File: config.mk
export PLATFORM = ihp-sg13g2
export DESIGN_NAME = bist_sequencer
export DESIGN_NICKNAME = d
export VERILOG_FILES = /design/src/rtl/bist_sequencer.sv
export SDC_FILE = /design/constraint.sdc
export NUM_CORES = 1
export LEC_CHECK = 0
export ABC_CLOCK_PERIOD_IN_PS = 3650
export BUFFER_PORTS_ARGS = -buffer_cell sg13g2_buf_4
export CORE_UTILIZATION = 45
export DETAILED_ROUTE_END_ITERATION = 6
export GPL_ROUTABILITY_DRIVEN = 0
export GPL_TIMING_DRIVEN = 0
export PLACE_DENSITY = 0.67
export SETUP_SLACK_MARGIN = 0.4
export SYNTH_ARGS = -nofsm -noshare
export SYNTH_HDL_FRONTEND = slang
export SYNTH_SLANG_ARGS = --single-unit
File: constraint.sdc
create_clock -name clk -period 3.65 [get_ports clk]
set_input_delay 0.365 -clock clk [delete_from_list [all_inputs] [get_ports clk]]
set_output_delay 0.365 -clock clk [all_outputs]
set_load 0.01 [all_outputs]
File: src/rtl/bist_sequencer.sv
// bist_sequencer -- BIST session controller.
//
// Sequences a test pattern generator (TPG), an output response analyser
// (ORA) and a fault injection list (FIL). For each fault: TPG is held in
// reset for SETUP_CYCLES cycles, then patterns run until the ORA flags a
// detection (ora_res) or the TPG finishes (tpg_end). The fault is then
// counted as detected/undetected and the fault list is advanced. When the
// last fault has been run, the session ends in DONE.
//
// Parameters:
//   ERR_BITS     width of det_count / undet_count (saturating)
//   SETUP_CYCLES TPG reset cycles before each fault run, 1..255
//   TIMEOUT      watchdog limit in RUN cycles (BIST_TIMEOUT_EN builds only)
//
// Ports:
//   clk, rst_n   clock, synchronous active-low reset
//   start        level, starts a session in IDLE or DONE
//   tpg_end      TPG emitted its last pattern
//   ora_res      ORA mismatch: current fault detected
//   fil_end      fault list is at its last entry
//   tpg_reset    holds TPG in reset
//   tpg_en       TPG advance enable
//   fil_inc      one-cycle pulse advancing the fault list
//   busy         session in progress (SETUP, RUN, ADV)
//   done         session finished
//   pass         valid with done: every fault was detected
//   det_count    detected-fault count
//   undet_count  undetected-fault count
//   timeout      (BIST_TIMEOUT_EN only) sticky watchdog flag, cleared on
//                start or reset
//
// Build option: define BIST_TIMEOUT_EN to add the RUN watchdog and the
// timeout port. Without it RUN waits indefinitely for ora_res/tpg_end.

module bist_sequencer #(
  parameter int unsigned ERR_BITS     = 8,
  parameter int unsigned SETUP_CYCLES = 3,
  parameter int unsigned TIMEOUT      = 1024
) (
  input  logic                clk,
  input  logic                rst_n,
  input  logic                start,
  input  logic                tpg_end,
  input  logic                ora_res,
  input  logic                fil_end,
  output logic                tpg_reset,
  output logic                tpg_en,
  output logic                fil_inc,
  output logic                busy,
  output logic                done,
  output logic                pass,
  output logic [ERR_BITS-1:0] det_count,
  output logic [ERR_BITS-1:0] undet_count
`ifdef BIST_TIMEOUT_EN
  ,
  output logic                timeout
`endif
);

  if (SETUP_CYCLES < 1 || SETUP_CYCLES > 255 || TIMEOUT < 1) begin : g_param_check
    $error("bist_sequencer: SETUP_CYCLES must be 1..255 and TIMEOUT must be >= 1");
  end

  typedef enum logic [2:0] {
    IDLE,
    SETUP,
    RUN,
    ADV,
    DONE
  } state_t;

  // Setup counter counts down to zero, so it is loaded with one less than
  // the number of SETUP cycles wanted.
  localparam logic [7:0] SETUP_LOAD = 8'(SETUP_CYCLES - 1);

  state_t              state, state_d;
  logic [7:0]          setup_cnt, setup_cnt_d;
  logic [ERR_BITS-1:0] det_d, undet_d;

`ifdef BIST_TIMEOUT_EN
  localparam int unsigned WD_W = $clog2(TIMEOUT + 1);
  logic [WD_W-1:0] wd_cnt, wd_cnt_d;
  logic            timeout_d;
`endif

  always_ff @(posedge clk) begin
    if (!rst_n) begin
      state       <= IDLE;
      setup_cnt   <= '0;
      det_count   <= '0;
      undet_count <= '0;
`ifdef BIST_TIMEOUT_EN
      wd_cnt      <= '0;
      timeout     <= 1'b0;
`endif
    end else begin
      state       <= state_d;
      setup_cnt   <= setup_cnt_d;
      det_count   <= det_d;
      undet_count <= undet_d;
`ifdef BIST_TIMEOUT_EN
      wd_cnt      <= wd_cnt_d;
      timeout     <= timeout_d;
`endif
    end
  end

  always_comb begin
    state_d     = state;
    setup_cnt_d = setup_cnt;
    det_d       = det_count;
    undet_d     = undet_count;
`ifdef BIST_TIMEOUT_EN
    // Held at zero outside RUN, so every RUN entry starts a fresh count.
    wd_cnt_d    = '0;
    timeout_d   = timeout;
`endif

    unique case (state)
      IDLE, DONE: begin
        if (start) begin
          state_d     = SETUP;
          setup_cnt_d = SETUP_LOAD;
          det_d       = '0;
          undet_d     = '0;
`ifdef BIST_TIMEOUT_EN
          timeout_d   = 1'b0;
`endif
        end
      end
      SETUP: begin
        if (setup_cnt == '0) state_d = RUN;
        else                 setup_cnt_d = setup_cnt - 8'd1;
      end
      RUN: begin
`ifdef BIST_TIMEOUT_EN
        wd_cnt_d = wd_cnt + WD_W'(1);
`endif
        // A detection wins over tpg_end arriving in the same cycle.
        if (ora_res) begin
          state_d = ADV;
          if (det_count != '1) det_d = det_count + ERR_BITS'(1);
        end else if (tpg_end) begin
          state_d = ADV;
          if (undet_count != '1) undet_d = undet_count + ERR_BITS'(1);
        end
`ifdef BIST_TIMEOUT_EN
        else if (wd_cnt == WD_W'(TIMEOUT - 1)) begin
          state_d   = ADV;
          timeout_d = 1'b1;
          if (undet_count != '1) undet_d = undet_count + ERR_BITS'(1);
        end
`endif
      end
      ADV: begin
        if (fil_end) begin
          state_d = DONE;
        end else begin
          state_d     = SETUP;
          setup_cnt_d = SETUP_LOAD;
        end
      end
      default: state_d = IDLE;
    endcase
  end

  // Moore outputs decoded straight from the state register.
  always_comb begin
    tpg_reset = (state != RUN);
    tpg_en    = (state == RUN);
    fil_inc   = (state == ADV);
    busy      = (state == SETUP) || (state == RUN) || (state == ADV);
    done      = (state == DONE);
    pass      = (state == DONE) && (undet_count == '0);
  end

endmodule

Word-level counts from Yosys, hierarchy flattened
Index checks and enable logic that the tools add are counted.

Register bits after elaboration: 27. Output and inout bits: 22. Logic and storage cells: 55. Input bits: 6.

Reductions and logical operators: 13. Add/subtract/negate cells: 3. Multiplexer cells: 18. Equal/unequal tests: 17.

Operator list (count): two-way mux 8 bit (9); one-hot mux 8 bit (2 select lines) (2); one-hot mux 8 bit (3 select lines) (1); adder 8 x 1 -> 8 bit (second input constant) (2); zero test 8 bit (2); inequality test 8 bit (second input constant) (2); two-way mux 3 bit (5); inequality test 2 bit (second input constant) (7); one-hot mux 3 bit (4 select lines) (1); AND reduction 4 bit (2); subtractor 8 x 1 -> 8 bit (second input constant) (1); equality test 3 x 2 -> 1 bit (second input constant) (2); AND reduction 5 bit (1); inequality test 2 x 1 -> 1 bit (second input constant) (2); equality test 3 x 1 -> 1 bit (second input constant) (1); equality test 3 bit (second input constant) (1); zero test 3 bit (1); inequality test 3 x 2 -> 1 bit (second input constant) (1); inequality test 3 bit (second input constant) (1); AND reduction 3 bit (1); nonzero test 3 bit (1); logical OR 1 bit (2); nonzero test 2 bit (1); OR reduction 2 bit (1); logical AND 1 bit (1).

Depth between registers and ports, before layout
Word-level depth: 5. Mapped depth: 6. Depth with buffers taken out: 6.

Least setup slack after synthesis
OpenSTA, ideal clock, no wires.

Kind: reg-to-reg. Start: register setup_cnt[0]. End: register setup_cnt[0]. Data arrival time: 1.131 ns. Buffers on the path: 0. Path slack: 2.397 ns. Data required time: 3.528 ns. Period minus slack after synthesis: 1.253 ns. Setup time: 0.122 ns. Stages on the path, launching flop included: 5. Cells stage by stage: dfrbpq_1 nor4_2 nand3_1 a221oi_1 mux2_2.

Word-level cells in the longest chain between the ends: 3. Elaborated cells on any way between the ends: 6. Those cells by class: add/sub: 1; eq/ne: 1; mux: 2; reduce/logical: 2.

Ends and longest elaborated chain: from (decl) (RTL line 77) `logic [7:0] setup_cnt, setup_cnt_d;`; from (signal assigned) (RTL line 98) `setup_cnt <= setup_cnt_d;`; subtractor 8 x 1 -> 8 bit or zero test 8 bit (tied branches) (RTL line 133, 132); two-way mux 8 bit or inequality test 2 bit (tied branches); one-hot mux 8 bit (3 select lines) or AND reduction 4 bit (tied branches).

Several ways; a longest one is shown, not always the timed one. The select of a mux whose other input is x is not followed. A chain may end at the register's enable or synchronous reset.

Final worst setup path
Start: register state[1]. End: register undet_count[5].

Word-level cells in the longest chain between the ends: 4. Elaborated cells on any way between the ends: 11. Those cells by class: eq/ne: 6; mux: 1; reduce/logical: 4.

Ends and longest elaborated chain: from (decl) (RTL line 76) `state_t state, state_d;`; from (signal assigned) (RTL line 97) `state <= state_d;`; equality test 3 bit or zero test 3 bit (tied branches) (RTL line 119) `unique case (state)`; OR reduction 2 bit (RTL line 119); inequality test 2 bit (no line) or nonzero test 2 bit (tied branches); AND reduction 5 bit (no line); to (signal assigned) (RTL line 100) `undet_count <= undet_d;`; to (decl) (RTL line 53) `output logic [ERR_BITS-1:0] undet_count`.

Several ways; a longest one is shown, not always the timed one.

==> out/metrics.yaml <==
grt:
  grt_max_degree: 9
  overflow: 0
  grt_use_total_pct: 5.98
  grt_pass1_wl_mm: 8.69
  antenna_found_initial: 0
  grt_pass1_vias: 1459
setup_path:
  path_max_fanout: 8
  crit_family: "simple AND/OR/NAND/NOR gates"
  critPathRequiredTime_ns: 3.73
  cp.arrival_ns: 1.71
  r2r_end: "undet_count[5]"
  crit_path_end_kind: "flip-flop"
  worstSetupPathType: "flip-flop to flip-flop"
  r2r_slack_ns: 2.01
  reg2reg_from: "state[1]"
  cp_slowest_cell: "nor4_1"
  slowest_delay_ns: 0.37
  cp.depth: 7
  path_buf_inv: 2
  cp_common_cell: "o21ai_1"
  worstSetupStartpointType: "flip-flop"
  reg2reg_depth: 7
  path_cells: "buf_2, buf_1, nand2b_1, nor4_1, a21oi_1, o21ai_1, o21ai_1"
synth:
  netlist_area_um2: 2810
  synth_seq_cells: 27
  synthTopCellsByArea: "dfrbpq_1 (47%), nor2_1 (7.2%), o21ai_1 (6.1%)"
  ys_warn_count: 1
  synthCells: 192
  synth_flop_cell: "dfrbpq_1"
  yosysMostFrequentCell: "nor2_1"
  synthDistinctLibCells: 28
  synth_common_cells: "nor2_1 (28), dfrbpq_1 (27), nand2_1 (19), o21ai_1 (19), a21oi_1 (16)"
  yosysTopAreaCell: "dfrbpq_1"
  postSynthAreaPerCell_um2: 14.6
  seq_area_frac_synth_pct: 47.1
  yosysTopAreaCellShare_pct: 47.1
layout:
  drive_gt1_share_pct: 13.3
  syn_to_final_growth_pct: 24.2
  fillers: 340
  nNetsFinal: 262
  num_antenna_cells: 0
clock_tree:
  cts_tree: "done"
  clk_pin_slew_ns: 0.05
  clkLatencyLatePin_ns: 0.19
  root_buffer: "buf_4"
  cts-htree-levels: 2
  postCtsSetupRepairBufs: 0
  post_cts_resized: 0
  numCtsBuffers: 5
  cts_max_path_buffers: 2
  clock-sinks: 27
  cts.hold.buffers_added: 0
routing:
  first_iter_violations: 127
  wl_metal3_mm: 2.11
  wl_metal2_mm: 3.01
  wirelength_mm: 5.31
  wl_metal4_um: 192
  routedWlPerCell_um: 20.8
  dr.pass1.iters: 4
  via_per_inst: 5.69
  vias: 1450
  drc: 0
  detail-route-antenna-nets: 0
power_and_ir_drop:
  switching_share_pct: 26.7
  p_per_area_nw_per_um2: 235
  combPwrFrac_pct: 29.2
  net-switching-power_uw: 218
  ir_worst_vdd_uv: 2960
  pwr-share-clk_pct: 13.9
  p_leak_uw: 0.166
  p_int_uw: 601
  power_frac_seq_pct: 56.9
min_path:
  hold_path.class: "flip-flop to flip-flop"
  min_to: "setup_cnt[7]"
  hold_path_startpoint: "setup_cnt[7]"
  min_path_cells: 1
sta:
  timing.setup.tns_ns: 0
  fmax_mhz: 611
  worst_slack_ns: 2.01
  hold_violations: 0
  slew_headroom_pct: 81.9
  period_minus_slack_ns: 1.64
  grt_setup_unrepaired: "no"
  drv_fanout: 0
  setup_violations: 0
  finalCritPeriodShare_pct: 44.8
  tightest_slew_ns: 0.454
  maxSlewViolCount: 0
  clock_skew_ns: 0.00506
die:
  tap_cells: 0
  die-area_um2: 13000
  core-area_um2: 5910
  die_width_um: 114
  num_io_pins: 28
  rows: 20
  start_util_pct: 47.5
  die_h_um: 114
outcome:
  status: "finished, final reports clean"
placement:
  dp_hpwl_mm: 4.29
  pre_cts_ws_ns: 1.97
  portBuffers: 26
flow_run:
  maxCapViolations: 0
==> registers in the layout, indices dropped and copies added (netlist names) <==
name and cells:
det_count 8, state 3, setup_cnt 8, undet_count 8
==> cell families after synthesis <==
group,synth area share (%)
DFF,47.1
other,0.259
buffers and inverters,3.88
AOI/OAI and AO/OA,14.0
and+or+nand+nor,30.8
xor gates and xnor gates,2.59
muxes,1.36
==> metrics by stage <==
step | cell area, µm² | power, µW | util (%) | instances | hold WS, ns
after floorplan | 3000 | 637 | - | 218 | 0.270
after global placement | 3370 | 698 | 57.0 | 244 | 0.283
after detailed placement | 3410 | 710 | 57.6 | 249 | 0.289
final | 3490 | 819 | 59.0 | 255 | 0.302
after global routing | 3490 | 866 | 59.0 | 255 | 0.320
after CTS | 3490 | 825 | 59.0 | 255 | 0.306
==> power by group through the flow <==
stage | Sequential [µW] | Combinational, µW | Clock (µW)
3_3_place_gp | 470 | 228 | 0
5_1_grt | 468 | 269 | 130
3_5_place_dp | 472 | 238 | 0
6_report | 466 | 240 | 114
4_1_cts | 465 | 240 | 119
2_1_floorplan | 467 | 170 | 0
==> per-layer routing <==
layer | part of all wire (%) | track usage, % | vias up
Metal5 | 0 | 0 | -
Metal4 | 3.6 | 0.0373 | 0
Metal3 | 40 | 8.39 | 47
Metal2 | 57 | 16.5 | 630
Metal1 | - | - | 773
==> layout make-up <==
type	instances	area, µm²	share of cell area [%]
buffer	5	38.1	1.09
clock buffer	5	72.6	2.08
clock inverter	1	5.44	0.156
inverter	13	70.8	2.03
multi-input combinational	146	1370	39.2
sequential	27	1320	37.9
tie	27	196	5.62
timing repair buffer	31	414	11.9
==> cells in the final DEF (no fill, tap or decap) <==
master	instances
a221oi_1	1
nor4_2	1
nor4_1	6
nand2_1	19
and4_1	2
and3_1	2
buf_1	9
a21o_1	4
and2_1	5
or2_1	1
xnor2_1	4
inv_1	14
a21oi_1	16
xor2_1	1
tiehi	27
mux2_2	1
nor3_1	5
a22oi_1	1
o21ai_1	19
buf_4	31
dfrbpq_1	27
nand2b_1	7
nor2_1	28
nand3_1	6
nor2b_1	9
buf_2	1
nand3b_1	3
nand4_1	4
mux2_1	1
==> worst register-to-register path, stage by stage, from the launching register on <==
cell	delay (ns)
dfrbpq_1	0.20
buf_2	0.09
buf_1	0.16
nand2b_1	0.17
nor4_1	0.37
a21oi_1	0.32
o21ai_1	0.15
o21ai_1	0.07
==> worst max-delay path by stage <==
stage / start / end / slack [ns]
final: state[1] / undet_count[5] / 2.01
after global routing: state[1] / undet_count[5] / 1.89
after CTS: setup_cnt[0] / setup_cnt[4] / 2.02
after detailed placement: rst_n / setup_cnt[4] / 1.97
after global placement: setup_cnt[0] / setup_cnt[0] / 2.12
after floorplan: setup_cnt[0] / setup_cnt[0] / 2.40
Note: power is estimated with default switching activity, not from simulation.
